## src/rtl/rv32_pc_pkg.sv

```systemverilog
// rv32_pc_pkg: shared types and constants for the PC unit and trap-vector logic
package rv32_pc_pkg;
    typedef enum logic [1:0] {BOOT, RUN, WAIT_TRAP} pc_state_e;
    localparam logic [1:0] MTVEC_DIRECT   = 2'b00;
    localparam logic [1:0] MTVEC_VECTORED = 2'b01;
    localparam int STEP_WORD = 4;
    localparam int STEP_HALF = 2;
endpackage

```

## src/rtl/rv32_trap_vec.sv

```systemverilog
// rv32_trap_vec: trap entry target from mtvec, cause and interrupt flag
module rv32_trap_vec
    import rv32_pc_pkg::*;
#(
    parameter int XLEN = 32
) (
    input  logic [XLEN-1:0] mtvec_i,
    input  logic [4:0]      trap_cause_i,
    input  logic            trap_interrupt_i,
    output logic [XLEN-1:0] trap_pc_o
);
    logic [XLEN-1:0] w_base;
    logic [XLEN-1:0] w_offset;
    assign w_base   = {mtvec_i[XLEN-1:2], 2'b00};
    assign w_offset = {{(XLEN-7){1'b0}}, trap_cause_i, 2'b00};
    // only vectored mode with an interrupt gets a per-cause offset
    always_comb begin
        trap_pc_o = (mtvec_i[1:0] == MTVEC_VECTORED && trap_interrupt_i) ? w_base + w_offset : w_base;
    end
endmodule

```

## src/rtl/rv32_pc_unit.sv

```systemverilog
// rv32_pc_unit: fetch PC register with trap/mret/redirect arbitration and alignment check
module rv32_pc_unit
    import rv32_pc_pkg::*;
#(
    parameter int              XLEN         = 32,
    parameter logic [XLEN-1:0] RESET_VECTOR = '0,
    parameter int              IALIGN       = 32
) (
    input  logic            clk,
    input  logic            reset,
    input  logic            stall_i,
    input  logic            fetch_ready_i,
    input  logic            compressed_i,
    input  logic            redirect_i,
    input  logic [XLEN-1:0] redirect_pc_i,
    input  logic            trap_i,
    input  logic            trap_interrupt_i,
    input  logic [4:0]      trap_cause_i,
    input  logic [XLEN-1:0] mtvec_i,
    input  logic            mret_i,
    input  logic [XLEN-1:0] mepc_i,
    output logic [XLEN-1:0] pc_o,
    output logic            fetch_valid_o,
    output logic            flush_o,
    output logic            misaligned_o,
    output logic [XLEN-1:0] misaligned_addr_o
);
    localparam logic [XLEN-1:0] ALIGN_MASK = (IALIGN == 32) ? XLEN'(3) : XLEN'(1);

    pc_state_e       r_state;
    logic [XLEN-1:0] r_pc;
    logic            r_valid;
    logic            r_flush;
    logic            r_mis;
    logic [XLEN-1:0] r_mis_addr;
    logic [XLEN-1:0] w_trap_pc;
    logic [XLEN-1:0] w_mret_pc;
    logic [XLEN-1:0] w_step;
    logic            w_redir_mis;

    rv32_trap_vec #(.XLEN(XLEN)) u_trap_vec (
        .mtvec_i          (mtvec_i),
        .trap_cause_i     (trap_cause_i),
        .trap_interrupt_i (trap_interrupt_i),
        .trap_pc_o        (w_trap_pc)
    );

    // return address, step size and redirect alignment for the current cycle
    always_comb begin
        w_mret_pc   = mepc_i & ~ALIGN_MASK;
        w_step      = (IALIGN == 16 && compressed_i) ? XLEN'(STEP_HALF) : XLEN'(STEP_WORD);
        w_redir_mis = (redirect_pc_i & ALIGN_MASK) != '0;
    end

    // state machine: trap > mret > redirect > sequential > hold; pulses default low
    always_ff @(posedge clk) begin
        if (reset) begin
            r_state    <= BOOT;
            r_pc       <= RESET_VECTOR;
            r_valid    <= 1'b0;
            r_flush    <= 1'b0;
            r_mis      <= 1'b0;
            r_mis_addr <= '0;
        end else begin
            r_flush <= 1'b0;
            r_mis   <= 1'b0;
            case (r_state)
                BOOT: begin
                    r_state <= RUN;
                    r_valid <= 1'b1;
                end
                default: begin
                    if (trap_i) begin
                        r_pc    <= w_trap_pc;
                        r_flush <= 1'b1;
                        r_valid <= 1'b1;
                        r_state <= RUN;
                    end else if (r_state == RUN && mret_i) begin
                        r_pc    <= w_mret_pc;
                        r_flush <= 1'b1;
                        r_valid <= 1'b1;
                    end else if (r_state == RUN && redirect_i && w_redir_mis) begin
                        r_mis      <= 1'b1;
                        r_mis_addr <= redirect_pc_i;
                        r_valid    <= 1'b0;
                        r_state    <= WAIT_TRAP;
                    end else if (r_state == RUN && redirect_i) begin
                        r_pc    <= redirect_pc_i;
                        r_flush <= 1'b1;
                        r_valid <= 1'b1;
                    end else if (r_state == RUN && r_valid && fetch_ready_i && !stall_i) begin
                        r_pc <= r_pc + w_step;
                    end
                end
            endcase
        end
    end

    assign pc_o              = r_pc;
    assign fetch_valid_o     = r_valid;
    assign flush_o           = r_flush;
    assign misaligned_o      = r_mis;
    assign misaligned_addr_o = r_mis_addr;
endmodule

```

## config.mk

```make
export PLATFORM = ihp-sg13g2
export DESIGN_NAME = rv32_pc_unit
export DESIGN_NICKNAME = d
export VERILOG_FILES = /design/src/rtl/rv32_pc_pkg.sv /design/src/rtl/rv32_trap_vec.sv /design/src/rtl/rv32_pc_unit.sv
export SDC_FILE = /design/constraint.sdc
export NUM_CORES = 1
export LEC_CHECK = 0
export CORE_MARGIN = 20
export CORE_UTILIZATION = 61
export DETAILED_ROUTE_END_ITERATION = 16
export DONT_BUFFER_PORTS = 1
export GPL_TIMING_DRIVEN = 0
export PLACE_DENSITY = 0.79
export SLEW_MARGIN = 20
export SYNTH_ARGS = -nofsm -noshare
export SYNTH_HDL_FRONTEND = slang
export SYNTH_HIERARCHICAL = 1
export SYNTH_SLANG_ARGS = --single-unit
```

## constraint.sdc

```tcl
create_clock -name clk -period 2.1 [get_ports clk]
set_input_delay 0.42 -clock clk [delete_from_list [all_inputs] [get_ports clk]]
set_output_delay 0.42 -clock clk [all_outputs]
set_load 0.03 [all_outputs]
```

## ihp-sg13g2_excerpts/config.mk

```make
# From ihp-sg13g2/config.mk (excerpt)
# A value set with ?= is a default, which the design's own settings replace.
export DONT_USE_CELLS += \
sg13g2_lgcp_1 \
sg13g2_sighold \
sg13g2_slgcp_1 \
sg13g2_dfrbp_2
export IO_PLACER_V ?= Metal2
export IO_PLACER_H ?= Metal3
export MIN_ROUTING_LAYER    ?= Metal2
export MAX_ROUTING_LAYER    ?= Metal5
```

## ihp-sg13g2_excerpts/tech.lef

```lef
# From ihp-sg13g2/lef/sg13g2_tech.lef (excerpt)
LAYER Metal2
  TYPE ROUTING ;
  DIRECTION VERTICAL ;
  PITCH 0.48 ;
  WIDTH 0.20 ;
END Metal2
LAYER Metal3
  TYPE ROUTING ;
  DIRECTION HORIZONTAL ;
  PITCH 0.42 ;
  WIDTH 0.20 ;
END Metal3
LAYER Metal4
  TYPE ROUTING ;
  DIRECTION VERTICAL ;
  PITCH 0.48 ;
  WIDTH 0.20 ;
END Metal4
LAYER Metal5
  TYPE ROUTING ;
  DIRECTION HORIZONTAL ;
  PITCH 0.42 ;
  WIDTH 0.20 ;
END Metal5
# From ihp-sg13g2/lef/sg13g2_stdcell.lef (excerpt)
SITE CoreSite
  CLASS CORE ;
  SIZE 0.48 BY 3.78 ;
END CoreSite
```

## ihp-sg13g2_excerpts/setRC.tcl

```tcl
# From ihp-sg13g2/setRC.tcl (excerpt)
# Resistance in kohm and capacitance in pF, per um of wire. Final timing uses extracted values instead.
set_layer_rc -layer Metal2 -resistance 2.53519E-03 -capacitance 1.69121E-04
set_layer_rc -layer Metal3 -resistance 1.54329E-03 -capacitance 1.82832E-04
set_layer_rc -layer Metal4 -resistance 6.31424E-04 -capacitance 1.66454E-04
set_layer_rc -layer Metal5 -resistance 6.84051E-04 -capacitance 8.57431E-05
set_wire_rc -signal -resistance 2.07259E-03 -capacitance 1.73072E-04
set_wire_rc -clock -resistance 2.48603E-03 -capacitance 1.44812E-04
```

## ihp-sg13g2_excerpts/cells.lib

```liberty
/* An excerpt, not the whole library; the values are those that the flow read. Cells: for some kinds
   of gate, the type with the most instances after synthesis of the first run. Some cells of the
   worst setup path after synthesis of the first run are included. Delay tables are given for some
   arcs of that path, cut to the rows and columns near its slews and loads. Where several tables fit
   an arc's edges, the slowest sets its delay; tables that set no delay on this path are left out.
   Further tables are examples, with their first few index points only. Everything else is left out.
   */
/* ihp-sg13g2/lib/sg13g2_stdcell_typ_1p20V_25C.lib */
library (sg13g2_stdcell_typ_1p20V_25C) {
  delay_model : table_lookup;
  capacitive_load_unit (1,pf);
  leakage_power_unit : "1pW";
  time_unit : "1ns";
  voltage_unit : "1V";
  input_threshold_pct_fall : 50;
  input_threshold_pct_rise : 50;
  nom_temperature : 25;
  nom_voltage : 1.2;
  output_threshold_pct_fall : 50;
  output_threshold_pct_rise : 50;
  slew_lower_threshold_pct_fall : 20;
  slew_lower_threshold_pct_rise : 20;
  slew_upper_threshold_pct_fall : 80;
  slew_upper_threshold_pct_rise : 80;
  operating_conditions (sg13g2_stdcell_typ_1p20V_25C) {
    process : 1;
    temperature : 25;
    voltage : 1.2;
  }
  power_lut_template (POWER_7x7ds1) {
    variable_1 : input_transition_time;
    variable_2 : total_output_net_capacitance;
  }
  lu_table_template (TIMING_DELAY_7x7ds1) {
    variable_1 : input_net_transition;
    variable_2 : total_output_net_capacitance;
  }
  power_lut_template (passive_POWER_7x1ds1) {
    variable_1 : input_transition_time;
  }
  cell (sg13g2_a21o_1) {
    area : 12.7008;
    pin (X) {
      direction : "output";
      function : "((A1*A2)+B1)";
      timing () {
        related_pin : "A1";
        timing_sense : positive_unate;
        timing_type : combinational;
        when : "!B1";
        cell_fall (TIMING_DELAY_7x7ds1) {
          index_1 ("0.0186, 0.0966");
          index_2 ("0.001, 0.0234");
          values ( \
            "0.0920313, 0.15567", \
            "0.121914, 0.18623" \
          );
        }
      }
    }
    pin (A1) {
      direction : "input";
      capacitance : 0.00271758;
      rise_capacitance : 0.00270998;
      fall_capacitance : 0.00272519;
    }
    pin (A2) {
      direction : "input";
      capacitance : 0.00280734;
      rise_capacitance : 0.00285139;
      fall_capacitance : 0.00276328;
    }
    pin (B1) {
      direction : "input";
      capacitance : 0.00263163;
      rise_capacitance : 0.00269596;
      fall_capacitance : 0.00256731;
    }
  }
  cell (sg13g2_a21oi_1) {
    area : 9.072;
    cell_leakage_power : 114.477;
    pin (Y) {
      direction : "output";
      function : "!((A1*A2)+B1)";
    }
    pin (A1) {
      direction : "input";
      capacitance : 0.00301392;
      rise_capacitance : 0.00298592;
      fall_capacitance : 0.00304192;
    }
    pin (A2) {
      direction : "input";
      capacitance : 0.00304949;
      rise_capacitance : 0.00309582;
      fall_capacitance : 0.00300316;
    }
    pin (B1) {
      direction : "input";
      capacitance : 0.00287829;
      rise_capacitance : 0.0029488;
      fall_capacitance : 0.00280779;
    }
  }
  cell (sg13g2_and2_1) {
    area : 9.072;
    pin (X) {
      direction : "output";
      function : "(A*B)";
      timing () {
        related_pin : "B";
        timing_sense : positive_unate;
        timing_type : combinational;
        cell_rise (TIMING_DELAY_7x7ds1) {
          index_1 ("0.0186, 0.0966, 0.174");
          index_2 ("0.001, 0.0234");
          values ( \
            "0.0708644, 0.139707", \
            "0.101782, 0.171414", \
            "0.12286, 0.19369" \
          );
        }
      }
    }
    pin (A) {
      direction : "input";
      capacitance : 0.00254256;
      rise_capacitance : 0.00254437;
      fall_capacitance : 0.00254074;
    }
    pin (B) {
      direction : "input";
      capacitance : 0.00253612;
      rise_capacitance : 0.0025895;
      fall_capacitance : 0.00248274;
    }
  }
  cell (sg13g2_buf_8) {
    area : 23.5872;
    pin (X) {
      direction : "output";
      function : "A";
      timing () {
        related_pin : "A";
        timing_sense : positive_unate;
        timing_type : combinational;
        cell_fall (TIMING_DELAY_7x7ds1) {
          index_1 ("0.0186, 0.0966");
          index_2 ("0.001, 0.1872");
          values ( \
            "0.0630408, 0.128584", \
            "0.100198, 0.166951" \
          );
        }
      }
    }
    pin (A) {
      direction : "input";
      capacitance : 0.00856578;
      rise_capacitance : 0.00870885;
      fall_capacitance : 0.00842272;
    }
  }
  cell (sg13g2_dfrbpq_1) {
    area : 48.9888;
    cell_leakage_power : 510.516;
    pin (Q) {
      direction : "output";
      function : "IQ";
    }
    pin (CLK) {
      direction : "input";
      capacitance : 0.00276968;
      rise_capacitance : 0.00296935;
      fall_capacitance : 0.00253673;
      internal_power () {
        rise_power (passive_POWER_7x1ds1) {
          index_1 ("0.0186, 0.0966, 0.174");
          values ( \
            "0.0110468, 0.0106605, 0.0106869" \
          );
        }
      }
    }
    pin (D) {
      direction : "input";
      capacitance : 0.00141962;
      rise_capacitance : 0.00140953;
      fall_capacitance : 0.00142972;
    }
    pin (RESET_B) {
      direction : "input";
      capacitance : 0.00508666;
      rise_capacitance : 0.00509659;
      fall_capacitance : 0.00507838;
    }
    ff (IQ,IQN) {
      clear : "RESET_B'";
      clocked_on : "CLK";
      next_state : "D";
    }
  }
  cell (sg13g2_nand2_1) {
    area : 7.2576;
    cell_leakage_power : 81.2456;
    pin (Y) {
      direction : "output";
      function : "!(A*B)";
      internal_power () {
        related_pin : "B";
        rise_power (POWER_7x7ds1) {
          index_1 ("0.0186, 0.0966");
          index_2 ("0.001, 0.0234, 0.039");
          values ( \
            "0.00191815, 0.00206323, 0.00203896", \
            "0.00176814, 0.00192937, 0.00193448" \
          );
        }
      }
    }
    pin (A) {
      direction : "input";
      capacitance : 0.00288593;
      rise_capacitance : 0.00292764;
      fall_capacitance : 0.00284422;
    }
    pin (B) {
      direction : "input";
      capacitance : 0.00297812;
      rise_capacitance : 0.00309603;
      fall_capacitance : 0.0028602;
    }
  }
  cell (sg13g2_nand4_1) {
    area : 10.8864;
    pin (Y) {
      direction : "output";
      function : "!(A*B*C*D)";
      timing () {
        related_pin : "D";
        timing_sense : negative_unate;
        timing_type : combinational;
        cell_fall (TIMING_DELAY_7x7ds1) {
          index_1 ("0.0186, 0.0966");
          index_2 ("0.001, 0.0234, 0.039");
          values ( \
            "0.0829563, 0.26089, 0.383439", \
            "0.108794, 0.289985, 0.412895" \
          );
        }
      }
    }
    pin (A) {
      direction : "input";
      capacitance : 0.00287103;
      rise_capacitance : 0.00290247;
      fall_capacitance : 0.00283958;
    }
    pin (B) {
      direction : "input";
      capacitance : 0.00301034;
      rise_capacitance : 0.00310698;
      fall_capacitance : 0.00291369;
    }
    pin (C) {
      direction : "input";
      capacitance : 0.00302907;
      rise_capacitance : 0.00313842;
      fall_capacitance : 0.00291972;
    }
    pin (D) {
      direction : "input";
      capacitance : 0.00299934;
      rise_capacitance : 0.00312127;
      fall_capacitance : 0.00287742;
    }
  }
  cell (sg13g2_o21ai_1) {
    area : 9.072;
    cell_leakage_power : 126.64;
    pin (Y) {
      direction : "output";
      function : "!((A1+A2)*B1)";
    }
    pin (A1) {
      direction : "input";
      capacitance : 0.00337155;
      rise_capacitance : 0.00346418;
      fall_capacitance : 0.00327892;
    }
    pin (A2) {
      direction : "input";
      capacitance : 0.0033406;
      rise_capacitance : 0.00352754;
      fall_capacitance : 0.00315366;
    }
    pin (B1) {
      direction : "input";
      capacitance : 0.00320963;
      rise_capacitance : 0.00329962;
      fall_capacitance : 0.00311964;
    }
  }
  cell (sg13g2_or3_2) {
    area : 14.5152;
    pin (X) {
      direction : "output";
      function : "(A+B+C)";
      timing () {
        related_pin : "A";
        timing_sense : positive_unate;
        timing_type : combinational;
        cell_fall (TIMING_DELAY_7x7ds1) {
          index_1 ("0.0966, 0.174, 0.3294");
          index_2 ("0.001, 0.0468");
          values ( \
            "0.194383, 0.285691", \
            "0.214708, 0.30635", \
            "0.246853, 0.341083" \
          );
        }
      }
    }
    pin (A) {
      direction : "input";
      capacitance : 0.00258569;
      rise_capacitance : 0.00259398;
      fall_capacitance : 0.00257739;
    }
    pin (B) {
      direction : "input";
      capacitance : 0.00252154;
      rise_capacitance : 0.00255633;
      fall_capacitance : 0.00248675;
    }
    pin (C) {
      direction : "input";
      capacitance : 0.00239671;
      rise_capacitance : 0.002495;
      fall_capacitance : 0.00229842;
    }
  }
  cell (sg13g2_xor2_1) {
    area : 14.5152;
    pin (X) {
      direction : "output";
      function : "(A^B)";
      timing () {
        related_pin : "B";
        timing_sense : positive_unate;
        timing_type : combinational;
        when : "!A";
        cell_rise (TIMING_DELAY_7x7ds1) {
          index_1 ("0.0966, 0.174, 0.3294");
          index_2 ("0.001, 0.0234, 0.039");
          values ( \
            "0.106176, 0.236836, 0.326459", \
            "0.127468, 0.258204, 0.347816", \
            "0.158904, 0.289961, 0.379787" \
          );
        }
      }
    }
    pin (A) {
      direction : "input";
      capacitance : 0.00574527;
      rise_capacitance : 0.00581365;
      fall_capacitance : 0.00567688;
    }
    pin (B) {
      direction : "input";
      capacitance : 0.00513561;
      rise_capacitance : 0.00521677;
      fall_capacitance : 0.00505445;
    }
  }
}
```

Cells and area after synthesis of the first run, for the excerpt's cell types
Cells by type
  nand2_1: number 95, area of all instances 689.5 µm²
  dfrbpq_1: number 69, area of all instances 3380.2 µm²
  a21oi_1: number 60, area of all instances 544.3 µm²
  o21ai_1: number 49, area of all instances 444.5 µm²
  a21o_1: number 18, area of all instances 228.6 µm²
  nand4_1: number 16, area of all instances 174.2 µm²
  and2_1: number 16, area of all instances 145.2 µm²
  xor2_1: number 14, area of all instances 203.2 µm²
  buf_8: number 4, area of all instances 94.3 µm²
  or3_2: number 1, area of all instances 14.5 µm²
  types not in the excerpt (29): number 285, area of all instances 2991.7 µm²
  total: number 627, area of all instances 8910.3 µm²

Slew, load and delay along the worst setup path after synthesis of the first run
No wires, ideal clock.
Launch
  path kind: input to register
  arrival at the input port: 0.4200 ns
Arc by arc
  and3_2: pins C -> X, edges rise -> rise, input transition 0.0000 ns, load 0.0123 pF, arc delay 0.1398 ns
  nand4_1: pins D -> Y, edges rise -> fall, input transition 0.0514 ns, load 0.0084 pF, arc delay 0.1531 ns
  or3_2: pins A -> X, edges fall -> fall, input transition 0.1289 ns, load 0.0114 pF, arc delay 0.2236 ns
  buf_8: pins A -> X, edges fall -> fall, input transition 0.0547 ns, load 0.0378 pF, arc delay 0.0933 ns
  nor3_1: pins B -> Y, edges fall -> rise, input transition 0.0307 ns, load 0.0052 pF, arc delay 0.1128 ns
  xor2_1: pins B -> X, edges rise -> rise, input transition 0.1213 ns, load 0.0026 pF, arc delay 0.1222 ns
  and2_1: pins B -> X, edges rise -> rise, input transition 0.0511 ns, load 0.0029 pF, arc delay 0.0897 ns
  a221oi_1: pins C1 -> Y, edges rise -> fall, input transition 0.0280 ns, load 0.0027 pF, arc delay 0.0324 ns
  a21o_1: pins A1 -> X, edges fall -> fall, input transition 0.0840 ns, load 0.0030 pF, arc delay 0.1228 ns
  a21oi_1: pins A2 -> Y, edges fall -> rise, input transition 0.0280 ns, load 0.0014 pF, arc delay 0.0608 ns
At the end point
  data arrival time: 1.5705 ns
  data required time: 1.9739 ns
  setup slack: 0.4034 ns

==> results of run 1 <==
## registers in the layout (all words and copies together), names as in the netlist
signal             count
fetch_valid_o          1
flush_o                1
misaligned_addr_o     32
misaligned_o           1
pc_o                  32
r_state                2
## cells by family after synthesis
logic type / count (synthesis) / synth area share (%)
other: 2 / 0.1629
XOR/XNOR: 51 / 8.308
AND/OR/NAND/NOR: 254 / 25.15
flip-flops: 69 / 37.94
buffers and inverters: 75 / 7.086
AO/OA/AOI/OAI: 176 / 21.36
## worst max-delay path, cell delays in order
cell      delay [ps]
buf_2             90
buf_1            180
a21oi_1          110
buf_2            100
buf_1            160
a21o_1           150
buf_2            130
and2_1           110
buf_2            100
buf_2            110
buf_1            180
a221oi_1         100
a221oi_1         170
## report_power, final
group | internal, mW | total, mW | switching, mW
registers | 1.86 | 1.98 | 0.116
clock network | 0.589 | 0.988 | 0.398
logic | 0.138 | 0.359 | 0.220
## routing by layer
metal | track usage [%] | wire length [um] | vias up
Metal4 | 0.1582 | 1120 | 6
Metal5 | 0 | 68 | -
Metal2 | 30.03 | 11470 | 2331
Metal1 | - | - | 2458
Metal3 | 20.74 | 11550 | 211
## worst paths after layout
kind / start / endpoint / slack [ps] / cells past startpoint
min: redirect_pc_i[24] / misaligned_addr_o[24] / 200 / 2
min reg2reg: r_state[1] / r_state[1] / 380 / 2
max: trap_i / pc_o[19] / 170 / 13
max reg2reg: pc_o[6] / pc_o[17] / 190 / 10
## cells in the final DEF (no fill, tap or decap), types with 36 or more instances in the layout
cell type  Yosys  layout
nand2_1       95      95
buf_1         31      69
dfrbpq_1      69      69
tiehi          1      69
a21oi_1       60      60
o21ai_1       49      49
nor2_1        41      41
a221oi_1      38      38
xnor2_1       37      37
inv_1         25      36
## final cells by class
type,count,area (um2)
Timing Repair Buffer,39,284.9
Inverter,26,143.3
Clock buffer,17,391.9
Fill cell,698,3970
Clock inverter,11,59.88
Sequential cell,69,3380
Buffer,49,488.1
Tie cell,71,515.3
Multi-Input combinational cell,481,4884
## per-stage QoR
stage               hold slack, ps  worst slack, ps
floorplan                    305.4            403.4
global placement             330.5            264.1
detailed placement           347.6           -144.4
CTS                          181.6            169.4
global route                 171.7            56.30
finish                       196.3            170.7
## what timing repair did
action,in CTS,in global routing
setup endpoints to repair,0,3
endpoints found under the hold margin,0,0
setup buffers,0,1
==> out/results.ini, run 1 <==
[outcome]
outcome = finished, violations left
violations = max-fanout violations

[routing]
drc = 0
post_drt_wl_per_cell_um = 31.73
wl_mm = 24.21
first_pass_iters = 5
viasPerCell = 6.561
antenna_left = 0
first_iter_violations = 334
num_vias = 5006

[die]
fp.dieW_um = 160.9
rows = 31
die_y_um = 160.9
tap_cells = 0
ios = 177
start_util_pct = 63.12
coreArea_um2 = 14120
die_area_um2 = 25880

[clocking]
cts.hold.buffers_added = 0
path_clk_slew_ps = 30
htreeDepth = 4
cts_resized = 0
cts-buffers-inserted = 17
clock_latency_ps = 330
cts_sinks = 69
cts_max_path_buffers = 2
tritoncts = done
clock-root-buffer = buf_4

[setup_path]
worstPathRequired_ps = 2280
crit_path_end_kind = register
path_max_fanout = 8
critical_path_class = input port to register
cp-start-kind = input port
arrival_ps = 2110

[finish]
drive_gt1_share_pct = 6.946
syn2layout_area_growth_pct = 13.89
antenna-diode-count = 0
final_nets = 864
instances_no_fill = 763
utilization_pct = 71.88
design_area_um2 = 10150

[logic_synthesis]
synth_common_cells = nand2_1 (95), dfrbpq_1 (69), a21oi_1 (60)
yosysTopAreaCell = dfrbpq_1
ys.flop_type = dfrbpq_1
ys_warn_count = 4
syn_area_per_cell_um2 = 14.21
synth_area_leaders = dfrbpq_1 (38%), nand2_1 (7.7%), a221oi_1 (6.2%), a21oi_1 (6.1%), xnor2_1 (6.0%)
netlist_area_um2 = 8911
synth_cells = 627
yosysUniqueCellTypes = 39
yosysSeqAreaShare_pct = 37.94
yosysTopAreaCellShare_pct = 37.94
synth-seq-cells = 69
synth_most_common_cell = nand2_1

[place]
placed_area_um2 = 9687
hpwlAfterDp_mm = 20.34
port_buffers = 0
place_congestion = 0.5773
place_inst = 734

[power_and_ir_drop]
vdd_drop_max_mv = 14.40
power_leakage_nw = 290.7
p_total_mw = 3.324
powerDensity_nw_per_um2 = 327.6

[sta]
relSlewSlack_pct = 87.10
final_max_slew_viol_count = 0
tns_ps = 0
fanout_violations = 1
setup_viol = 0
tightest_slew_ps = 323.4
finalCritPeriodShare_pct = 91.87
hold_viol = 0
finalCriticalPeriod_ps = 1929
rsz0062_at_grt = no
skew_ps = 2.932
fmax_mhz = 518.3

[global_route]
grt_pass1_wl_mm = 35.72
antenna_found_initial = 0
gr-total-overflow = 0
grt_pass1_vias = 4878
grt_max_degree = 17
grt_use_total_pct = 12.46

[min_path]
worstHoldPathType = input port to register

[flow_run]
drv_cap = 0

(Power assumes the default switching activity.)
==> run 2, diff against run 1 <==
- CORE_UTILIZATION: 61 -> 35
- PLACE_DENSITY: 0.79 -> 0.5
==> out/results.ini, run 2 (synthesis gave the netlist of run 1 again) <==
[finish]
final_nets = 863  ; -0.12%
design_area_um2 = 10500  ; +3.5%
instances_no_fill = 762  ; -0.13%
antenna-diode-count = 0  ; unchanged
drive_gt1_share_pct = 7.087  ; +0.14 points
mostFrequentLayoutCells = nand2_1 (95), dfrbpq_1 (69), tiehi (69), buf_1 (67), a21oi_1 (60)
layout_commonest_cell = nand2_1
syn2layout_area_growth_pct = 17.84

[min_path]
worstHoldPathType = input port to register

[sta]
whs_ps = 226.6  ; +30.36 ps
rsz0062_at_grt = no
hold_viol = 0  ; unchanged
fmax_mhz = 512.0  ; -1.2%
relSlewSlack_pct = 86.84  ; -0.26 points
finalCriticalPeriod_ps = 1953  ; +23.73 ps
setup_viol = 0  ; unchanged
fanout_violations = 1  ; unchanged
tightest_slew_ps = 329.9  ; +6.432 ps
finalCritPeriodShare_pct = 93.00  ; +1.1 points
tns_ps = 0  ; unchanged
skew_ps = 11.57  ; +8.639 ps
final_max_slew_viol_count = 0  ; unchanged

[die]
fp.dieW_um = 199.6  ; +24%
die_area_um2 = 39820  ; +54%
rows = 41  ; +32%
coreArea_um2 = 24700  ; +75%
die_y_um = 199.6  ; +24%
ios = 177  ; unchanged
tap_cells = 0  ; unchanged
start_util_pct = 36.08  ; -27 points

[place]
place_congestion = 0.5662  ; -1.9%
port_buffers = 0  ; unchanged
placed_area_um2 = 9687  ; unchanged
hpwlAfterDp_mm = 23.73  ; +17%
place_inst = 734  ; unchanged

[routing]
antenna_left = 0  ; unchanged
wl_metal4_um = 764  ; -32%
drc = 0  ; unchanged
first_iter_violations = 223  ; -33%
viasPerCell = 6.358  ; -3.1%
top_layer = Metal5
wl_mm = 27.83  ; +15%
dr_wl_metal3_mm = 13.61  ; +18%
routedLengthmetal2_mm = 13.45  ; +17%
first_pass_iters = 4  ; -1
post_drt_wl_per_cell_um = 36.52  ; +15%
num_vias = 4845  ; -3.2%

[setup_path]
path_max_fanout = 8  ; unchanged
worstPathRequired_ps = 2270  ; about the same
arrival_ps = 2120  ; about the same
cp_slowest_stage_delay_ps = 330  ; +150 ps
crit_path_top_delay_cell = dfrbpq_1
crit_buf_inv = 3  ; -5
cp_top_family = simple AND/OR/NAND/NOR gates
critical_path_class = register to register
cp-start-kind = register
crit_path_end_kind = register
critical_path.cell_chain = nand4_1 > or3_1 > buf_4 > buf_16 > buf_1 > nor4_2 > nand3_1 > a21o_1 > a21oi_2

[clocking]
tritoncts = done
clock-root-buffer = buf_8
path_clk_slew_ps = 30  ; about the same
clock_latency_ps = 300  ; -30 ps
cts-buffers-inserted = 17  ; unchanged
cts_sinks = 69  ; unchanged
htreeDepth = 4  ; unchanged
cts_max_path_buffers = 2  ; unchanged

[global_route]
grt_pass1_vias = 4979  ; +2.1%
grt_pass1_wl_mm = 39.63  ; +11%
grt_use_total_pct = 9.325  ; -3.1 points
gr-total-overflow = 0  ; unchanged
antenna_found_initial = 0  ; unchanged
grt_max_degree = 17  ; unchanged

[outcome]
outcome = finished, violations left
violations = max-fanout violations

[power_and_ir_drop]
power_leakage_nw = 926.0  ; +220%
powerDensity_nw_per_um2 = 381.5  ; +16%
vdd_drop_max_mv = 5.410  ; -62%
p_total_mw = 4.006  ; +21%

[flow_run]
drv_cap = 0  ; unchanged

==> run 2: worst register-to-register path, stage by stage, from the launching register on <==
cell	delay, ps
dfrbpq_1	330
nand4_1	300
or3_1	190
buf_4	100
buf_16	80
buf_1	160
nor4_2	300
nand3_1	140
a21o_1	150
a21oi_2	70
==> run 2: metal layers <==
layer   track usage, %  up-vias
Metal1               -     2465
Metal5               0        -
Metal2           21.51     2234
Metal4          0.1572        4
Metal3           16.18      142
==> run 2: path summary, 6_finish.rpt <==
path                                       start                   end  slack [ps]  depth (start not counted)
worst min register to register        r_state[1]            r_state[1]         370                          2
worst max register to register           pc_o[8]              pc_o[22]         150                          9
worst max-delay path                     pc_o[8]              pc_o[22]         150                          9
worst min-delay path            redirect_pc_i[7]  misaligned_addr_o[7]         230                          2
==> run 2: metrics by stage <==
stage	setup WS [ps]	util [%]
global route	25.82	42.51
detailed placement	-208.6	39.22
floorplan	403.4	-
global placement	190.5	38.11
CTS	87.79	42.50
finish	147.0	42.51
==> run 2: area by class of cell <==
class / instances / area (um2)
Multi-Input combinational cell: 481 / 4884
Clock buffer: 17 / 749.3
Tie cell: 71 / 515.3
Sequential cell: 69 / 3380
Clock inverter: 11 / 59.88
Fill cell: 1582 / 14200
Inverter: 26 / 143.3
Timing Repair Buffer: 38 / 279.4
Buffer: 49 / 488.1
==> run 2: power by group <==
group / internal [mW] / switching (mW)
clock: 1.15 / 0.498
sequential: 1.86 / 0.120
combinational: 0.139 / 0.229
total: 3.16 / 0.847
==> run 2: what timing repair did <==
action,CTS,global route
setup buffers,0,0
resized for setup,0,2
hold buffers,0,0
endpoints found under the setup margin,0,8
==> run 3, diff against run 2 <==
- CORE_MARGIN: 20 -> unset
- SETUP_SLACK_MARGIN: unset -> 0.05
==> out/results.ini, run 3 (synthesis gave the netlist of run 1 again) <==
[power_and_ir_drop]
powerDensity_nw_per_um2 = 380.2  ; -0.34%
p_sw_mw = 0.8339  ; -1.5%
pwr-share-seq_pct = 49.6  ; about the same
p_total_mw = 3.993  ; -0.33%
clkPwrFrac_pct = 41.2  ; about the same
power_leakage_nw = 923.7  ; -0.25%
p_int_mw = 3.158  ; about the same
combPwrFrac_pct = 9.2  ; about the same
p_sw_share_pct = 20.89  ; -0.25 points
vdd_drop_max_mv = 5.370  ; -0.75%

[setup_path]
crit_buf_inv = 4  ; +1
cp-start-kind = register
cp_top_family = simple AND/OR/NAND/NOR gates
path_max_fanout = 8  ; unchanged
worstPathRequired_ps = 2270  ; about the same
crit_path_end_kind = register
arrival_ps = 2080  ; -40 ps
rr_worst_depth = 10  ; +1
critical_path.cell_chain = buf_8 > nand4_1 > or3_1 > buf_4 > buf_16 > buf_1 > nor4_2 > nand3_1 > a21o_1 > a21oi_2
crit_path_top_delay_cell = nor4_2
path_depth = 10  ; +1
critical_path_class = register to register
cp_slowest_stage_delay_ps = 290  ; -40 ps

[clocking]
cts-buffers-inserted = 17  ; unchanged
path_clk_slew_ps = 30  ; about the same
cts_max_path_buffers = 2  ; unchanged
cts_sinks = 69  ; unchanged
tritoncts = done
htreeDepth = 4  ; unchanged
cts.hold.buffers_added = 0  ; unchanged
clock_latency_ps = 300  ; about the same
clock-root-buffer = buf_8

[global_route]
grt_pass1_wl_mm = 39.63  ; unchanged
gr-total-overflow = 0  ; unchanged
grt_max_degree = 17  ; unchanged
antenna_found_initial = 0  ; unchanged
grt_pass1_vias = 4924  ; -1.1%
grt_use_total_pct = 9.611  ; +0.29 points

[sta]
relSlewSlack_pct = 86.00  ; -0.84 points
fmax_mhz = 521.0  ; +1.8%
fanout_violations = 1  ; unchanged
tightest_slew_ps = 351.0  ; +21.17 ps
hold_viol = 0  ; unchanged
tns_ps = 0  ; unchanged
final_max_slew_viol_count = 0  ; unchanged
setup_viol = 0  ; unchanged
rsz0062_at_grt = no
skew_ps = 6.410  ; -5.161 ps
finalCritPeriodShare_pct = 91.40  ; -1.6 points
finalCriticalPeriod_ps = 1919  ; -33.69 ps
whs_ps = 230.1  ; +3.426 ps
fin_ws_ps = 180.7  ; +33.69 ps

[routing]
antenna_left = 0  ; unchanged
post_drt_wl_per_cell_um = 35.96  ; -1.5%
drc = 0  ; unchanged
first_iter_violations = 253  ; +13%
wl_mm = 27.40  ; -1.5%
first_pass_iters = 4  ; unchanged
num_vias = 4860  ; +0.31%
viasPerCell = 6.378  ; +0.31%

[place]
port_buffers = 0  ; unchanged
place_congestion = 0.5981  ; +5.6%
hpwlAfterDp_mm = 23.45  ; -1.2%
place_inst = 734  ; unchanged
place_ws_ps = -230.7  ; -22.14 ps
placed_area_um2 = 9687  ; unchanged

[die]
coreArea_um2 = 24620  ; -0.30%
start_util_pct = 36.19  ; +0.11 points
die_area_um2 = 37850  ; -4.9%
ios = 177  ; unchanged
rows = 41  ; unchanged
fp.dieW_um = 194.6  ; -2.5%
die_y_um = 194.6  ; -2.5%
tap_cells = 0  ; unchanged

[outcome]
violations = max-fanout violations
outcome = finished, violations left

[finish]
antenna-diode-count = 0  ; unchanged
layout_commonest_cell = nand2_1
syn2layout_area_growth_pct = 17.86  ; about the same
final_nets = 863  ; unchanged
utilization_pct = 42.65  ; +0.14 points
mostFrequentLayoutCells = nand2_1 (95), dfrbpq_1 (69), tiehi (69), buf_1 (66), a21oi_1 (60)
instances_no_fill = 762  ; unchanged
design_area_um2 = 10500  ; about the same
drive_gt1_share_pct = 7.218  ; +0.13 points

[min_path]
whs_path_depth = 2  ; unchanged
worstHoldPathType = input port to register

[flow_run]
drv_cap = 0  ; unchanged

==> run 3: final timing paths <==
| kind | startpoint | endpoint | slack, ps |
|---|---|---|---|
| max reg2reg | pc_o[6] | pc_o[22] | 180 |
| min | redirect_pc_i[12] | misaligned_addr_o[12] | 230 |
| min reg2reg | r_state[1] | r_state[1] | 350 |
| max | pc_o[6] | pc_o[22] | 180 |
==> run 3: cell type report <==
cell class	count	area [um2]
buffer	49	488.1
clock buffer	17	749.3
clock inverter	11	59.88
fill	1563	14120
inverter	26	143.3
multi-input combinational	481	4884
sequential	69	3380
tie	71	515.3
timing repair buffer	38	281.2
==> run 3: metal layers <==
metal | global-route usage [%] | routed length [um] | vias up
Metal1 | - | - | 2473
Metal2 | 22.51 | 13090 | 2286
Metal3 | 16.51 | 13470 | 101
Metal4 | 0 | 835 | 0
Metal5 | 0 | 0 | -
==> run 3: power groups by stage <==
stage	clock, mW	sequential, mW	combinational, mW
after floorplan	0	1.97	0.254
after global placement	0	2.00	0.336
after detailed placement	0	2.00	0.364
after CTS	1.68	1.98	0.366
after global routing	1.73	1.99	0.413
final	1.64	1.98	0.367
==> run 3: timing repair <==
action | in CTS | in global routing
setup endpoints to repair | 0 | 15
setup buffers | 0 | 0
resized for setup | 0 | 3
